[src/rtl/div_unit.sv]
// Multi-cycle restoring divider for the HI/LO datapath: one shift-subtract step per clock,
// signed/unsigned, divide-by-zero short path, annul and execute-stage stall request.
module div_unit (
    input  logic        clk,
    input  logic        rst,
    input  logic        start_i,
    input  logic        annul_i,
    input  logic        signed_div_i,
    input  logic [31:0] opdata1_i,
    input  logic [31:0] opdata2_i,
    output logic [63:0] result_o,
    output logic        ready_o,
    output logic        stallreq_o
);
    typedef enum logic [1:0] {S_FREE, S_BYZERO, S_ON, S_END} state_t;

    state_t      r_state;
    logic [5:0]  r_cnt;
    logic [31:0] r_rem;
    logic [31:0] r_quo;
    logic [31:0] r_dividend;
    logic [31:0] r_divisor;
    logic        r_sign1;
    logic        r_sign2;
    logic [63:0] r_result;
    logic        r_ready;

    logic [32:0] w_rem_sh;
    logic [32:0] w_diff;
    logic        w_ge;
    logic [31:0] w_quo_fix;
    logic [31:0] w_rem_fix;

    always_comb begin
        // ~cnt[4:0] == 31-cnt: dividend bits enter MSB first
        w_rem_sh  = {r_rem, r_dividend[~r_cnt[4:0]]};
        w_diff    = w_rem_sh - {1'b0, r_divisor};
        // a set top bit on the shifted remainder already exceeds any 32-bit divisor
        w_ge      = w_rem_sh[32] | ~w_diff[32];
        w_quo_fix = (r_sign1 ^ r_sign2) ? (32'd0 - r_quo) : r_quo;
        w_rem_fix = r_sign1 ? (32'd0 - r_rem) : r_rem;
    end

    always_ff @(posedge clk or negedge rst) begin
        if (!rst) begin
            r_state    <= S_FREE;
            r_cnt      <= '0;
            r_rem      <= '0;
            r_quo      <= '0;
            r_dividend <= '0;
            r_divisor  <= '0;
            r_sign1    <= 1'b0;
            r_sign2    <= 1'b0;
            r_result   <= '0;
            r_ready    <= 1'b0;
        end else begin
            case (r_state)
                S_FREE: begin
                    if (start_i && !annul_i) begin
                        if (opdata2_i == '0) begin
                            r_state <= S_BYZERO;
                        end else begin
                            r_state    <= S_ON;
                            r_dividend <= (signed_div_i && opdata1_i[31]) ? (32'd0 - opdata1_i) : opdata1_i;
                            r_divisor  <= (signed_div_i && opdata2_i[31]) ? (32'd0 - opdata2_i) : opdata2_i;
                            r_sign1    <= signed_div_i & opdata1_i[31];
                            r_sign2    <= signed_div_i & opdata2_i[31];
                            r_cnt      <= '0;
                            r_rem      <= '0;
                            r_quo      <= '0;
                        end
                    end
                end
                S_BYZERO: begin
                    r_state  <= S_END;
                    r_result <= '0;
                    r_ready  <= 1'b1;
                end
                S_ON: begin
                    if (annul_i) begin
                        r_state  <= S_FREE;
                        r_result <= '0;
                        r_ready  <= 1'b0;
                    end else if (!r_cnt[5]) begin
                        r_rem <= w_ge ? w_diff[31:0] : w_rem_sh[31:0];
                        r_quo <= {r_quo[30:0], w_ge};
                        r_cnt <= r_cnt + 6'd1;
                    end else begin
                        r_result <= {w_rem_fix, w_quo_fix};
                        r_ready  <= 1'b1;
                        r_state  <= S_END;
                    end
                end
                S_END: begin
                    if (!start_i) begin
                        r_state  <= S_FREE;
                        r_result <= '0;
                        r_ready  <= 1'b0;
                    end
                end
                default: r_state <= S_FREE;
            endcase
        end
    end

    always_comb begin
        stallreq_o = 1'b0;
        if (!annul_i) begin
            stallreq_o = (r_state == S_ON) || (r_state == S_BYZERO) ||
                         ((r_state == S_FREE) && start_i);
        end
    end

    assign result_o = r_result;
    assign ready_o  = r_ready;
endmodule

[config.mk]
export PLATFORM = asap7
export DESIGN_NAME = div_unit
export DESIGN_NICKNAME = d
export VERILOG_FILES = /design/src/rtl/div_unit.sv
export SDC_FILE = /design/constraint.sdc
export NUM_CORES = 1
export LEC_CHECK = 0
export ABC_CLOCK_PERIOD_IN_PS = 1030
export BUFFER_PORTS_ARGS = -buffer_cell BUFx3_ASAP7_75t_R
export CAP_MARGIN = 30
export CORE_ASPECT_RATIO = 0.6
export CORE_UTILIZATION = 45
export CORNER = TC
export CTS_CLUSTER_DIAMETER = 5
export DETAILED_ROUTE_END_ITERATION = 8
export PLACE_DENSITY = 0.67
export SLEW_MARGIN = 20
export SYNTH_ARGS = -nofsm -noshare
export SYNTH_HDL_FRONTEND = slang
export SYNTH_SLANG_ARGS = --single-unit
export TNS_END_PERCENT = 30
[constraint.sdc]
# times in ps, capacitances in fF
create_clock -name clk -period 1030 [get_ports clk]
set_input_delay 0 -clock clk [delete_from_list [all_inputs] [get_ports clk]]
set_output_delay 0 -clock clk [all_outputs]
set_load 2 [all_outputs]
[asap7_excerpts/config.mk]
# Some lines of asap7/config.mk
# A value set with ?= is a default, which the design's own settings replace.
export DONT_USE_CELLS          = *x1p*_ASAP7* *xp*_ASAP7*
export DONT_USE_CELLS          += SDF* ICG*
export IO_PLACER_H             ?= M4
export IO_PLACER_V             ?= M5
export MIN_ROUTING_LAYER       ?= M2
export MIN_CLK_ROUTING_LAYER   ?= M4
export MAX_ROUTING_LAYER       ?= M7
[asap7_excerpts/tech.lef]
# Some lines of asap7/lef/asap7_tech_1x_201209.lef
LAYER M1
  TYPE ROUTING ;
  DIRECTION VERTICAL ;
  PITCH 0.036 ;
  WIDTH 0.018 ;
END M1
LAYER M2
  TYPE ROUTING ;
  DIRECTION HORIZONTAL ;
  WIDTH 0.018 ;
  PITCH 0.045 0.036 ;
END M2
LAYER M3
  TYPE ROUTING ;
  DIRECTION VERTICAL ;
  PITCH 0.036 ;
  WIDTH 0.018 ;
END M3
LAYER M4
  TYPE ROUTING ;
  DIRECTION HORIZONTAL ;
  PITCH 0.048 ;
  WIDTH 0.024 ;
END M4
LAYER M5
  TYPE ROUTING ;
  DIRECTION VERTICAL ;
  PITCH 0.048 ;
  WIDTH 0.024 ;
END M5
LAYER M6
  TYPE ROUTING ;
  DIRECTION HORIZONTAL ;
  PITCH 0.064 ;
  WIDTH 0.032 ;
END M6
LAYER M7
  TYPE ROUTING ;
  DIRECTION VERTICAL ;
  PITCH 0.064 ;
  WIDTH 0.032 ;
  TYPE ROUTING ;
  DIRECTION VERTICAL ;
END M7
# Some lines of asap7/lef/asap7sc7p5t_28_R_1x_220121a.lef
SITE asap7sc7p5t
  CLASS CORE ;
  SIZE 0.054 BY 0.270 ;
END asap7sc7p5t
[asap7_excerpts/setRC.tcl]
# Some lines of asap7/setRC.tcl
# kohm/um and fF/um, for estimates until the routed wires are extracted.
set_layer_rc -layer M2 -resistance 4.62311E-02 -capacitance 1.84542E-01
set_layer_rc -layer M3 -resistance 3.63251E-02 -capacitance 1.53955E-01
set_layer_rc -layer M4 -resistance 2.03083E-02 -capacitance 1.89434E-01
set_layer_rc -layer M5 -resistance 1.93005E-02 -capacitance 1.71593E-01
set_layer_rc -layer M6 -resistance 1.18619E-02 -capacitance 1.76146E-01
set_layer_rc -layer M7 -resistance 1.25311E-02 -capacitance 1.47030E-01
set_wire_rc -signal -resistance 3.23151E-02 -capacitance 1.73323E-01
set_wire_rc -clock -resistance 5.13971E-02 -capacitance 1.44549E-01
[asap7_excerpts/cells.lib]
/* An excerpt, not the whole library; the values are those that the flow read. It holds, for a
   selection of cell families, the type with the most instances after synthesis of the first run. It
   also covers part of the worst setup path after layout of the first run. Delay tables are given
   for some arcs of that path, cut to the rows and columns near its slews and loads. Where several
   tables fit an arc's edges, the slowest sets its delay; tables that set no delay on this path are
   left out. All files have the units and conditions of the first. Everything else is left out. */
/* asap7/lib/NLDM/asap7sc7p5t_AO_RVT_TT_nldm_211120.lib.gz */
library (asap7sc7p5t_AO_RVT_TT_nldm_211120) {
  delay_model : table_lookup;
  capacitive_load_unit (1,ff);
  leakage_power_unit : "1pW";
  time_unit : "1ps";
  voltage_unit : "1V";
  nom_temperature : 25;
  nom_voltage : 0.7;
  operating_conditions (PVT_0P7V_25C) {
    process : 1;
    temperature : 25;
    voltage : 0.7;
  }
  lu_table_template (delay_template_7x7_x1) {
    variable_1 : input_net_transition;
    variable_2 : total_output_net_capacitance;
  }
  cell (AO222x2_ASAP7_75t_R) {
    area : 0.17496;
    pin (Y) {
      direction : output;
      function : "(A1 * A2) + (B1 * B2) + (C1 * C2)";
      max_capacitance : 92.16;
      timing () {
        related_pin : "A2";
        timing_sense : positive_unate;
        timing_type : combinational;
        when : "(A1 * B1 * !B2 * C1 * !C2)";
        cell_fall (delay_template_7x7_x1) {
          index_1 ("5, 10, 20");
          index_2 ("1.44, 2.88, 5.76");
          values ( \
            "43.5542, 47.9791, 54.9645", \
            "44.8763, 49.3274, 56.2701", \
            "47.1198, 51.5539, 58.5441" \
          );
        }
      }
    }
    pin (A1) {
      direction : input;
      capacitance : 0.547959;
    }
    pin (A2) {
      direction : input;
      capacitance : 0.514666;
    }
    pin (B1) {
      direction : input;
      capacitance : 0.544398;
    }
    pin (B2) {
      direction : input;
      capacitance : 0.499046;
    }
    pin (C1) {
      direction : input;
      capacitance : 0.589144;
    }
    pin (C2) {
      direction : input;
      capacitance : 0.545787;
    }
  }
}
/* asap7/lib/NLDM/asap7sc7p5t_INVBUF_RVT_TT_nldm_220122.lib.gz */
library (asap7sc7p5t_INVBUF_RVT_TT_nldm_211120) {
  cell (BUFx2_ASAP7_75t_R) {
    area : 0.0729;
    leakage_power () {
      value : 136.426;
    }
    pin (Y) {
      direction : output;
      function : "A";
      max_capacitance : 92.16;
    }
    pin (A) {
      direction : input;
      capacitance : 0.534279;
    }
  }
  cell (INVx1_ASAP7_75t_R) {
    area : 0.04374;
    leakage_power () {
      value : 51.1588;
    }
    pin (Y) {
      direction : output;
      function : "!A";
      max_capacitance : 46.08;
    }
    pin (A) {
      direction : input;
      capacitance : 0.619928;
    }
  }
}
/* asap7/lib/NLDM/asap7sc7p5t_OA_RVT_TT_nldm_211120.lib.gz */
library (asap7sc7p5t_OA_RVT_TT_nldm_211120) {
  lu_table_template (delay_template_7x7_x1) {
    variable_1 : input_net_transition;
    variable_2 : total_output_net_capacitance;
  }
  cell (OA21x2_ASAP7_75t_R) {
    area : 0.10206;
    leakage_power () {
      value : 177.822;
    }
    pin (Y) {
      direction : output;
      function : "(A1 * B) + (A2 * B)";
      max_capacitance : 92.16;
    }
    pin (A1) {
      direction : input;
      capacitance : 0.554684;
    }
    pin (A2) {
      direction : input;
      capacitance : 0.584891;
    }
    pin (B) {
      direction : input;
      capacitance : 0.572654;
    }
  }
  cell (OAI21x1_ASAP7_75t_R) {
    area : 0.11664;
    pin (Y) {
      direction : output;
      function : "(!A1 * !A2) + (!B)";
      max_capacitance : 46.08;
      timing () {
        related_pin : "A1";
        timing_sense : negative_unate;
        timing_type : combinational;
        cell_rise (delay_template_7x7_x1) {
          index_1 ("10, 20");
          index_2 ("0.72, 1.44, 2.88, 5.76, 11.52");
          values ( \
            "11.8486, 14.727, 20.4185, 31.5702, 53.9106", \
            "14.9952, 18.023, 23.7343, 34.8714, 57.1136" \
          );
        }
      }
    }
    pin (A1) {
      direction : input;
      capacitance : 1.1124;
    }
    pin (A2) {
      direction : input;
      capacitance : 0.952497;
    }
    pin (B) {
      direction : input;
      capacitance : 1.25069;
    }
  }
}
/* asap7/lib/NLDM/asap7sc7p5t_SEQ_RVT_TT_nldm_220123.lib */
library (asap7sc7p5t_SEQ_RVT_TT_nldm_220123) {
  cell (DFFASRHQNx1_ASAP7_75t_R) {
    area : 0.37908;
    leakage_power () {
      value : 288.555;
    }
    pin (QN) {
      direction : output;
      function : "IQN";
      max_capacitance : 46.08;
    }
    pin (CLK) {
      direction : input;
      capacitance : 0.462899;
    }
    pin (D) {
      direction : input;
      capacitance : 0.561679;
    }
    pin (RESETN) {
      direction : input;
      capacitance : 0.73979;
    }
    pin (SETN) {
      direction : input;
      capacitance : 1.07945;
    }
    ff (IQN,IQNN) {
      clear : "!SETN";
      clocked_on : "CLK";
      next_state : "!D";
      preset : "!RESETN";
    }
  }
}
/* asap7/lib/NLDM/asap7sc7p5t_SIMPLE_RVT_TT_nldm_211120.lib.gz */
library (asap7sc7p5t_SIMPLE_RVT_TT_nldm_211120) {
  lu_table_template (delay_template_7x7_x1) {
    variable_1 : input_net_transition;
    variable_2 : total_output_net_capacitance;
  }
  cell (AND2x2_ASAP7_75t_R) {
    area : 0.08748;
    pin (Y) {
      direction : output;
      function : "(A * B)";
      max_capacitance : 92.16;
      timing () {
        related_pin : "B";
        timing_sense : positive_unate;
        timing_type : combinational;
        cell_fall (delay_template_7x7_x1) {
          index_1 ("40, 80");
          index_2 ("1.44, 2.88");
          values ( \
            "30.8326, 34.0313", \
            "39.9316, 43.3393" \
          );
        }
      }
    }
    pin (A) {
      direction : input;
      capacitance : 0.483326;
    }
    pin (B) {
      direction : input;
      capacitance : 0.526322;
    }
  }
  cell (FAx1_ASAP7_75t_R) {
    area : 0.20412;
    pin (CON) {
      direction : output;
      function : "(!A * !B) + (!A * !CI) + (!B * !CI)";
      max_capacitance : 46.08;
      timing () {
        related_pin : "CI";
        timing_sense : negative_unate;
        timing_type : combinational;
        when : "(A * !B)";
        cell_fall (delay_template_7x7_x1) {
          index_1 ("10, 20");
          index_2 ("1.44, 2.88, 5.76");
          values ( \
            "20.0678, 28.4641, 45.1133", \
            "23.1991, 31.6901, 48.2413" \
          );
        }
      }
    }
    pin (SN) {
      direction : output;
      function : "(A * B * !CI) + (A * !B * CI) + (!A * B * CI) + (!A * !B * !CI)";
      max_capacitance : 46.08;
    }
    pin (A) {
      direction : input;
      capacitance : 1.82696;
    }
    pin (B) {
      direction : input;
      capacitance : 1.99671;
    }
    pin (CI) {
      direction : input;
      capacitance : 1.49446;
    }
  }
  cell (NAND2x1_ASAP7_75t_R) {
    area : 0.08748;
    leakage_power () {
      value : 91.2355;
    }
    pin (Y) {
      direction : output;
      function : "(!A) + (!B)";
      max_capacitance : 46.08;
    }
    pin (A) {
      direction : input;
      capacitance : 0.990183;
    }
    pin (B) {
      direction : input;
      capacitance : 0.990331;
    }
  }
  cell (OR2x2_ASAP7_75t_R) {
    area : 0.08748;
    pin (Y) {
      direction : output;
      function : "(A) + (B)";
      max_capacitance : 92.16;
      timing () {
        related_pin : "B";
        timing_sense : positive_unate;
        timing_type : combinational;
        cell_rise (delay_template_7x7_x1) {
          index_1 ("5, 10, 20, 40");
          index_2 ("1.44, 2.88");
          values ( \
            "17.883, 21.28", \
            "19.582, 23.0386", \
            "22.9323, 26.2979", \
            "28.5069, 31.9444" \
          );
        }
      }
    }
    pin (A) {
      direction : input;
      capacitance : 0.506717;
    }
    pin (B) {
      direction : input;
      capacitance : 0.520764;
    }
  }
}
**Use of the excerpt's cells after synthesis of the first run**

Instances and area:

| cell type | count | total area (um2) |
|---|---|---|
| DFFASRHQNx1 | 203 | 76.953 |
| INVx1 | 140 | 6.124 |
| OA21x2 | 107 | 10.920 |
| BUFx2 | 106 | 7.727 |
| NAND2x1 | 105 | 9.185 |
| AND2x2 | 74 | 6.474 |
| OAI21x1 | 59 | 6.882 |
| OR2x2 | 24 | 2.100 |
| FAx1 | 1 | 0.204 |
| AO222x2 | 1 | 0.175 |
| other types (27) | 633 | 75.831 |
| total | 1453 | 202.575 |

**Slew, load and delay along the final worst setup path of the first run**

Loads are pin plus wire capacitance. Wire resistance can move a delay away from a plain table lookup.

- Kind: register -> register
- Clock arrival at the launching flip-flop: 95.9 ps

Arcs:

| cell type | pins | edge in and out | wire delay to the input (ps) | input slew (ps) | fanout | load capacitance (fF) | arc delay (ps) |
|---|---|---|---|---|---|---|---|
| DFFASRHQNx1 | CLK to QN | rise to fall | 0.0 | 12.3 | 10 | 7.47 | 89.1 |
| BUFx3 | A to Y | fall to fall | 0.9 | 70.2 | 19 | 15.35 | 50.8 |
| AND2x2 | B to Y | fall to fall | 1.2 | 43.5 | 1 | 0.63 | 29.8 |
| AO21x1 | B to Y | fall to fall | 0.0 | 8.3 | 1 | 0.60 | 21.1 |
| AO222x2 | A2 to Y | fall to fall | 0.0 | 11.0 | 1 | 1.28 | 44.6 |
| OAI21x1 | A1 to Y | fall to rise | 0.1 | 14.9 | 1 | 0.57 | 12.8 |
| OR2x2 | B to Y | rise to rise | 0.0 | 19.1 | 1 | 0.59 | 20.6 |
| AND3x1 | C to Y | rise to rise | 0.0 | 7.5 | 4 | 3.78 | 37.4 |
| OR2x2 | B to Y | rise to rise | 0.6 | 39.8 | 2 | 2.16 | 30.1 |
| FAx1 | CI to CON | rise to fall | 0.1 | 15.2 | 2 | 1.90 | 24.4 |
| MAJx2 | C to Y | fall to fall | 0.1 | 45.1 | 1 | 1.03 | 36.8 |
| MAJx2 | C to Y | fall to fall | 0.1 | 12.5 | 2 | 1.68 | 30.0 |
| OA21x2 | A2 to Y | fall to fall | 0.1 | 14.2 | 3 | 2.77 | 29.5 |
| OAI21x1 | A1 to Y | fall to rise | 0.3 | 16.0 | 5 | 5.08 | 30.6 |
| OA31x2 | A2 to Y | rise to rise | 1.0 | 52.3 | 3 | 2.61 | 42.5 |
| AO21x1 | A1 to Y | rise to rise | 0.5 | 19.0 | 7 | 5.87 | 40.7 |
| AO21x1 | A1 to Y | rise to rise | 0.9 | 57.4 | 23 | 19.64 | 98.4 |
| AND3x1 | A to Y | rise to rise | 6.6 | 187.3 | 1 | 1.11 | 51.1 |
| XNOR2x2 | B to Y | rise to fall | 0.1 | 19.4 | 1 | 0.55 | 35.8 |
| AO32x1 | A3 to Y | fall to fall | 0.0 | 9.7 | 1 | 0.64 | 30.8 |

- Arrival time: 895.7 ps
- Data required time: 1117.4 ps
- Slack: 221.8 ps

==> reports/metrics.yaml, run 1 <==
route:
  drt_iter0_markers: 439
  routed_wl_um: 4750
  final_antenna_net_count: 0
  route.detailed.drc: 0
  routedWlPerCell_um: 2.20
  dr.pass1.iters: 4
  vias: 15990
  via_per_inst: 7.40
min_path:
  min_path_type: "in2reg"
  hold_path_depth: 6
synth:
  synth_flop_cell: "DFFASRHQNx1"
  seq_area_frac_synth: 0.380
  syn_area_per_cell_um2: 0.139
  synth_cells: 1453
  synthDistinctLibCells: 37
  synthArstFlopShare: 1.00
  syn_area_um2: 203
  ys_warn_count: 1
  synth-seq-cells: 203
power:
  p_clk_frac: 0.203
  peakVddDrop_mv: 3.55
  seqPwrFrac: 0.244
  power_mw: 1.70
  powerDensity_nw_per_um2: 6710
  switchingPower_mw: 0.669
  p_leak_nw: 199
  swShare: 0.393
  p_comb_frac: 0.553
  intPower_mw: 1.03
floorplan:
  dieArea_um2: 542
  coreArea_um2: 443
  initial_utilization: 0.458
  die_h_um: 18.4
  die_w_um: 29.4
  rows: 60
  ios: 135
global_route:
  grt_pass1_wl_um: 7360
  grt_pass1_vias: 14023
  grt_util_m3: 0.179
  busiest_layer: "M2"
  overflow: 0
  gr-usage-m4: 0.0263
  grtUsageTotal: 0.104
  use_m2: 0.293
  grt_max_degree: 107
place:
  hpwl_um: 3300
  routabilityCongestion: 0.581
  io_buffer_count: 134
worst_setup_path:
  arrival_ps: 896
  critPathKind: "reg2reg"
  rr_worst_depth: 19
  crit_path_start_kind: "flip-flop"
  crit_chain: "BUFx3, AND2x2, AO21x1, AO222x2, OAI21x1, OR2x2, AND3x1, OR2x2, FAx1, MAJx2, MAJx2, OA21x2, OAI21x1, OA31x2, AO21x1, AO21x1, AND3x1, XNOR2x2, AO32x1"
  cp.required_ps: 1117
  endpoint_kind: "flip-flop"
  worstPathMaxFanout: 23
  rrSetupSlack_ps: 222
  cpMostUsedCell: "AO21x1"
  slowest_delay_ps: 98
  cpMaxStageDelayCell: "AO21x1"
timing:
  tns_ps: 0
  setup_viol_count_final: 0
  finalCritPeriodShare: 0.785
  slew_viol_final: 0
  hold_viol: 0
  max_slew.worst_pin.slew_ps: 231
  relSlewSlack: 0.279
  rsz0062_at_grt: "no"
  fmax_mhz: 1240
  finClkSkew_ps: 11.2
  layout_min_cycle_time_ps: 808
final_layout:
  antenna_cells: 0
  drive_above_1_share: 0.433
  mostFrequentLayoutCells: "BUFx2, DFFASRHQNx1, TIEHIx1"
  nets: 2058
  layout_commonest_cell: "BUFx2"
  area_growth_syn_to_layout_pct: 25.0
clocking:
  cts_hold_buf: 260
  cts-root-buf: "BUFx8"
  postCtsSetupBuffers: 0
  clkSinkCount: 203
  clockBufferDepth: 3
  cts_buffers: 29
  cts_tree: "built"
  clock_latency_ps: 99
  cts_htree_levels: 1
  clk_pin_slew_ps: 12
flow_run:
  cap_viol_max_count: 0
status:
  status: "finished, final reports clean"
[area by class of cell]
cell class	count	area, µm²
Inverter	140	6.12
Sequential cell	203	77.0
Clock inverter	14	1.62
Fill cell	2411	189
Timing Repair Buffer	409	33.0
Multi-Input combinational cell	1002	112
Tap cell	151	4.40
Clock buffer	38	10.6
Tie cell	203	8.88
[path summary, 6_finish.rpt]
check,startpoint,end
max,r_cnt[0],r_rem[12]
min,opdata1_i[25],r_dividend[25]
max reg2reg,r_cnt[0],r_rem[12]
min reg2reg,result_o[0],result_o[0]
max in group asynchronous,rst,r_divisor[17]
min in group asynchronous,rst,r_rem[1]
[stage by stage]
| step | utilization | area, µm² | worst slack, ps | std cells | hold slack [ps] |
|---|---|---|---|---|---|
| 2_1_floorplan | - | 211 | 342 | 1655 | -21.2 |
| 3_3_place_gp | 0.498 | 221 | 240 | 1843 | 29.9 |
| 5_1_grt | 0.572 | 253 | 196 | 2160 | 0.628 |
| 4_1_cts | 0.569 | 252 | 228 | 2156 | 0.517 |
| 6_report | 0.572 | 253 | 222 | 2160 | 3.83 |
| 3_5_place_dp | 0.499 | 221 | 231 | 1844 | 30.1 |
[routing by layer]
metal | routed length (µm) | vias up
M1 | - | 5932
M2 | 2110 | 8927
M3 | 1990 | 1013
M4 | 539 | 118
M5 | 110 | 0
M6 | 0 | 0
M7 | 0 | -
[worst max-delay path: cells and delay by family, from the launching register on]
| kind | cells | cell delay, ps |
|---|---|---|
| and+or+nand+nor | 5 | 169 |
| adders and majority gates | 3 | 91 |
| buffers and inverters | 1 | 51 |
| DFF | 1 | 89 |
| xor gates and xnor gates | 1 | 36 |
| AOI/OAI and AO/OA | 9 | 351 |
[flip-flops by register name, indices dropped and copies added (netlist names)]
register,flops
r_state,2
r_divisor,32
r_dividend,32
r_quo,32
result_o,64
r_cnt,6
ready_o,1
r_rem,32
r_sign2,1
r_sign1,1
[cells in the mapped netlist (21+ instances only)]
library cell / number / area (µm²)
DFFASRHQNx1: 203 / 77.0
INVx1: 140 / 6.12
OA21x2: 107 / 10.9
BUFx2: 106 / 7.73
NAND2x1: 105 / 9.19
XNOR2x2: 103 / 16.5
AO21x1: 95 / 8.31
AND2x2: 74 / 6.47
OR3x1: 68 / 5.95
AO32x1: 63 / 7.35
OAI21x1: 59 / 6.88
AND3x1: 57 / 4.99
XOR2x2: 47 / 7.54
AO22x1: 33 / 4.33
OAI22x1: 33 / 4.81
OA211x2: 27 / 3.15
OR2x2: 24 / 2.10
MAJx2: 21 / 2.76
[kinds of logic after synthesis]
group | count (synthesis) | synth area share
adders and majority gates | 22 | 0.0146
DFF | 203 | 0.380
other | 1 | 0.000216
AOI/OAI and AO/OA | 450 | 0.248
buffers and inverters | 247 | 0.0690
xor gates and xnor gates | 150 | 0.119
and+or+nand+nor | 380 | 0.169
[power groups by stage]
stage | clock network, mW | logic (mW) | registers (mW)
6_report | 0.345 | 0.940 | 0.415
5_1_grt | 0.357 | 0.982 | 0.422
4_1_cts | 0.348 | 0.932 | 0.413
3_5_place_dp | 0 | 0.887 | 0.417
3_3_place_gp | 0 | 0.876 | 0.416
2_1_floorplan | 0 | 0.858 | 0.355
No activity file was read; power rests on OpenSTA's default activity.
==> run 2, diff against run 1 <==
Settings changed: ABC_AREA set to 1, ABC_CLOCK_PERIOD_IN_PS 1030 to 670, PLACE_DENSITY 0.67 to 0.69.
Clock period 1030 ps to 670 ps, I/O delays scaled along.
==> reports/metrics.yaml, run 2 <==
final_layout:
  antenna_cells: 0
  area_growth_syn_to_layout_pct: 23.3
  utilization: 0.567
  layout_commonest_cell: "BUFx2"
  drive_above_1_share: 0.326
  nets: 2325
  postLayoutCellArea_um2: 269
  mostFrequentLayoutCells: "BUFx2, INVx1, AO21x1"
  largest_reg_flops: 64
timing:
  hold_viol: 0
  rsz0062_at_grt: "no"
  timing.final.ws_setup_ps: 38.4
  slew_viol_final: 0
  max_slew.worst_pin.slew_ps: 231
  tns_ps: 0
  layout_min_cycle_time_ps: 632
  fmax_mhz: 1580
  setup_viol_count_final: 0
  finClkSkew_ps: 11.2
  relSlewSlack: 0.279
  finalCritPeriodShare: 0.943
  hold_slack_ps: 2.69
flow_run:
  cap_viol_max_count: 0
global_route:
  overflow: 0
  grt_pass1_vias: 16038
  grt_max_degree: 85
  grtUsageTotal: 0.110
  grt_pass1_wl_um: 8340
floorplan:
  die_w_um: 30.5
  ios: 135
  initial_utilization: 0.460
  die_h_um: 19.1
  coreArea_um2: 475
  dieArea_um2: 581
  rows: 62
synth:
  syn_area_per_cell_um2: 0.128
  synth_comb_area_leader: "compound AO/OA/AOI/OAI gates"
  yosys.area_share.adder: 0.000934
  post-synth-top-count-cell: "INVx1"
  synth_area_leaders: "DFFASRHQNx1, AO21x1, NOR2x1"
  synth_xor_area_frac: 0.0821
  synth_cells: 1706
  syn_area_um2: 219
  synth-compound-area-share: 0.265
  synth_top_area_share: 0.352
  synth_flop_cell: "DFFASRHQNx1"
  ys_warn_count: 1
  seq_area_frac_synth: 0.352
  synthSimpleGateAreaFrac: 0.221
  synthArstFlopShare: 1.00
  synth_top_area_cell: "DFFASRHQNx1"
  synthDistinctLibCells: 35
  synth-seq-cells: 203
  synth_commonest_cells: "INVx1, AO21x1, DFFASRHQNx1"
min_path:
  min_path_type: "in2reg"
worst_setup_path:
  arrival_ps: 698
  critPathKind: "reg2reg"
  cp.required_ps: 737
  worstPathMaxFanout: 35
  endpoint_kind: "flip-flop"
  crit_path_start_kind: "flip-flop"
place:
  pre_cts_slack_ps: 36.8
  hpwl_um: 3910
  placed_area_um2: 239
  io_buffer_count: 134
  routabilityCongestion: 0.592
power:
  p_leak_nw: 197
  intPower_mw: 1.75
  swShare: 0.460
  peakVddDrop_mv: 5.57
  seqPwrFrac: 0.228
  p_comb_frac: 0.630
  p_clk_frac: 0.142
  switchingPower_mw: 1.49
  powerDensity_nw_per_um2: 12000
route:
  final_antenna_net_count: 0
  routedWlPerCell_um: 2.19
  via_per_inst: 7.26
  routed_wl_um: 5320
  dr.pass1.iters: 4
  vias: 17627
  drt_iter0_markers: 446
  route.detailed.drc: 0
clocking:
  cts-root-buf: "BUFx8"
  clockBufferDepth: 3
  clock_latency_ps: 96
  cts_htree_levels: 1
  cts_tree: "built"
  cts_buffers: 24
  clk_pin_slew_ps: 14
  clkSinkCount: 203
status:
  status: "finished, final reports clean"
## run 2: cell types whose count changed after synthesis, moves of 28 or more
| cell | before | now |
|---|---|---|
| AND2x2 | 74 | 114 |
| AO21x1 | 95 | 213 |
| AO32x1 | 63 | 26 |
| AOI21x1 | 20 | 48 |
| INVx1 | 140 | 221 |
| NOR2x1 | 6 | 194 |
| OA21x2 | 107 | 33 |
| OAI21x1 | 59 | 115 |
| OAI22x1 | 33 | 72 |
| XNOR2x2 | 103 | 51 |
## run 2: power by group through the flow
stage	Sequential, mW	Combinational (mW)	Clock, mW
2_1_floorplan	0.651	1.75	0
3_3_place_gp	0.741	1.92	0
3_5_place_dp	0.741	1.94	0
4_1_cts	0.737	2.02	0.461
5_1_grt	0.750	2.13	0.477
6_report	0.738	2.04	0.459
## run 2: layer usage
metal / global-route usage / up-vias / wire length [µm]
M3: 0.208 / 1163 / 2440
M1: - / 6552 / -
M4: 0.0218 / 175 / 576
M6: 0 / 2 / 0
M2: 0.290 / 9733 / 2150
M5: 0.0187 / 2 / 153
M7: 0 / - / 1
## run 2: layout make-up
cell class | instances | area (µm²)
Timing Repair Buffer | 422 | 33.8
Inverter | 221 | 9.70
Fill cell | 2466 | 206
Multi-Input combinational cell | 1180 | 124
Tie cell | 203 | 8.88
Sequential cell | 203 | 77.0
Clock inverter | 12 | 2.55
Tap cell | 156 | 4.55
Clock buffer | 32 | 8.62
## run 2: stage by stage
| stage | power [mW] | std cells |
|---|---|---|
| 2_1_floorplan | 2.41 | 1908 |
| 3_5_place_dp | 2.69 | 2121 |
| 3_3_place_gp | 2.67 | 2121 |
| 6_report | 3.23 | 2429 |
| 5_1_grt | 3.36 | 2429 |
| 4_1_cts | 3.22 | 2427 |
## run 2: kinds of logic after synthesis
| group | after synthesis |
|---|---|
| AND/OR/NAND/NOR | 536 |
| AO/OA/AOI/OAI | 531 |
| buffers and inverters | 322 |
| flip-flops | 203 |
| XOR/XNOR | 112 |
| adder cells (fa/ha/maj) | 1 |
| other | 1 |
## run 2: worst max-delay path, cell delays in order, from the launching register on
cell,delay (ps)
DFFASRHQNx1,59
INVx1,21
BUFx3,44
NOR2x1,23
OAI21x1,18
AOI21x1,15
OAI21x1,16
AOI21x1,18
NOR2x1,27
NAND2x1,23
FAx1,34
NOR2x1,25
OA21x2,31
AO21x1,29
AO21x1,33
AOI21x1,22
OR3x1,21
NAND2x1,13
INVx2,24
BUFx6f,38
NOR2x1,27
OAI22x1,16
## run 2: worst paths after layout
check | startpoint | slack (ps) | depth (start not counted) | end
min in group asynchronous | rst | 15 | 7 | result_o[36]
min reg2reg | result_o[53] | 58 | 1 | result_o[53]
max reg2reg | r_cnt[0] | 38 | 21 | r_rem[24]
max | r_cnt[0] | 38 | 21 | r_rem[24]
max in group asynchronous | rst | 503 | 9 | r_dividend[12]
min | opdata2_i[19] | 3 | 6 | r_divisor[19]
## run 2: timing repair
| item | CTS | global route |
|---|---|---|
| endpoints found under the hold margin | 156 | 1 |
| endpoints found under the setup margin | 0 | 3 |
| hold buffers | 262 | 1 |
| setup buffers | 0 | 0 |
==> run 3, diff against run 2 <==
Settings changed: ABC_AREA 1 to unset, CORE_UTILIZATION 45 to 55, PLACE_DENSITY 0.69 to 0.81.
==> reports/metrics.yaml, run 3 (same netlist as run 1, synthesis figures left out) <==
route:
  routed_wl_um: 4680
  via_per_inst: 7.56
  route.detailed.drc: 0
  drt_iter0_markers: 385
  final_antenna_net_count: 0
  m2_length_um: 1830
  routedWlPerCell_um: 2.22
  vias: 15950
  wl_m3_um: 2080
  dr.pass1.iters: 4
  m4WireLength_um: 658
floorplan:
  coreArea_um2: 361
  ios: 135
  dieArea_um2: 452
  rows: 54
  die_w_um: 26.8
  die_h_um: 16.9
  initial_utilization: 0.562
status:
  status: "finished, violations left"
  violations: "hold timing"
final_layout:
  drive_above_1_share: 0.431
  antenna_cells: 0
  mostFrequentLayoutCells: "BUFx2, DFFASRHQNx1, TIEHIx1"
  fillerInstances: 1784
  utilization: 0.696
  largest_reg_flops: 64
  layout_commonest_cell: "BUFx2"
  nets: 2051
  fin_cells: 2109
  area_growth_syn_to_layout_pct: 23.8
  postLayoutCellArea_um2: 251
worst_setup_path:
  cpMaxStageDelayCell: "DFFASRHQNx1"
  crit_path_start_kind: "flip-flop"
  rrSetupSlack_ps: 18
  r2r_start: "r_cnt[0]"
  crit_chain: "BUFx3, AND2x2, AO21x1, AO222x2, OAI21x1, OR2x2, AND3x1, OR2x2, FAx1, MAJx2, MAJx2, OA21x2, OAI21x1, OA31x2, AO21x2, AO21x1, BUFx6f, AND3x1, XNOR2x2, AO32x1"
  endpoint_kind: "flip-flop"
  slowest_delay_ps: 77
  arrival_ps: 733
  path_buf_inv: 2
  r2r_end: "r_rem[13]"
  critPathKind: "reg2reg"
  rr_worst_depth: 20
  worstPathMaxFanout: 23
  cp.required_ps: 752
  cp-startpoint: "r_cnt[0]"
  critPathTopFamily: "compound AO/OA/AOI/OAI gates"
timing:
  slew_viol_final: 0
  hold_viol: 1
  fmax_mhz: 1530
  rsz0062_at_grt: "no"
  setup_viol_count_final: 0
  finalCritPeriodShare: 0.972
  tns_ps: 0
  timing.final.ws_setup_ps: 18.4
  finClkSkew_ps: 9.68
  max_slew.worst_pin.slew_ps: 274
  layout_min_cycle_time_ps: 652
  hold_slack_ps: -0.260
  relSlewSlack: 0.144
power:
  powerDensity_nw_per_um2: 10300
  peakVddDrop_mv: 3.64
  power_mw: 2.57
  p_leak_nw: 197
global_route:
  overflow: 0
  grt_max_degree: 112
  grt_pass1_vias: 14342
  grtUsageTotal: 0.124
  grt_pass1_wl_um: 7350
place:
  io_buffer_count: 134
  pre_cts_slack_ps: 2.65
  dp.cells: 1810
  hpwl_um: 3270
  placed_area_um2: 221
  routabilityCongestion: 0.615
min_path:
  min_path_type: "in2async"
flow_run:
  cap_viol_max_count: 0
clocking:
  clkSinkCount: 203
  cts_tree: "built"
  clk_pin_slew_ps: 11
  cts_buffers: 26
  cts-root-buf: "BUFx8"
  clockBufferDepth: 3
  clock_latency_ps: 95
  cts_htree_levels: 1
-- run 3: what timing repair did --
action	CTS	global route
setup buffers	0	2
hold buffers	244	3
hold endpoints to repair	162	3
setup endpoints to repair	0	26
-- run 3: area by class of cell --
| type | instances | area, µm² | area share |
|---|---|---|---|
| Tie cell | 203 | 8.88 | 0.0354 |
| Inverter | 140 | 6.14 | 0.0245 |
| Multi-Input combinational cell | 1002 | 112 | 0.445 |
| Tap cell | 108 | 3.15 | 0.0126 |
| Timing Repair Buffer | 405 | 32.5 | 0.129 |
| Clock buffer | 34 | 9.33 | 0.0372 |
| Sequential cell | 203 | 77.0 | 0.307 |
| Clock inverter | 14 | 2.32 | 0.00924 |
-- run 3: how the worst max path moves through the flow --
stage	endpoint	slack (ps)	cells past startpoint
floorplan	r_rem[22]	2	22
global placement	r_rem[21]	17	18
detailed placement	r_rem[14]	3	18
CTS	r_rem[13]	0.7	19
global route	r_rem[13]	3	20
finish	r_rem[13]	18	20
-- run 3: routing by layer --
layer | track usage | share of wire
M2 | 0.332 | 0.39
M3 | 0.224 | 0.45
M4 | 0.0376 | 0.14
M5 | 0.0186 | 0.022
M6 | 0 | 0
M7 | 0 | 0
-- run 3: tightest hold or removal path: cells and delay by family --
kind / cells / cell delay [ps]
buffers and inverters: 6 / 131
-- run 3: report_power, final --
part	leakage, nW	internal (mW)	switching (mW)
logic	149	0.789	0.660
registers	32.4	0.453	0.186
clock network	16.4	0.303	0.183
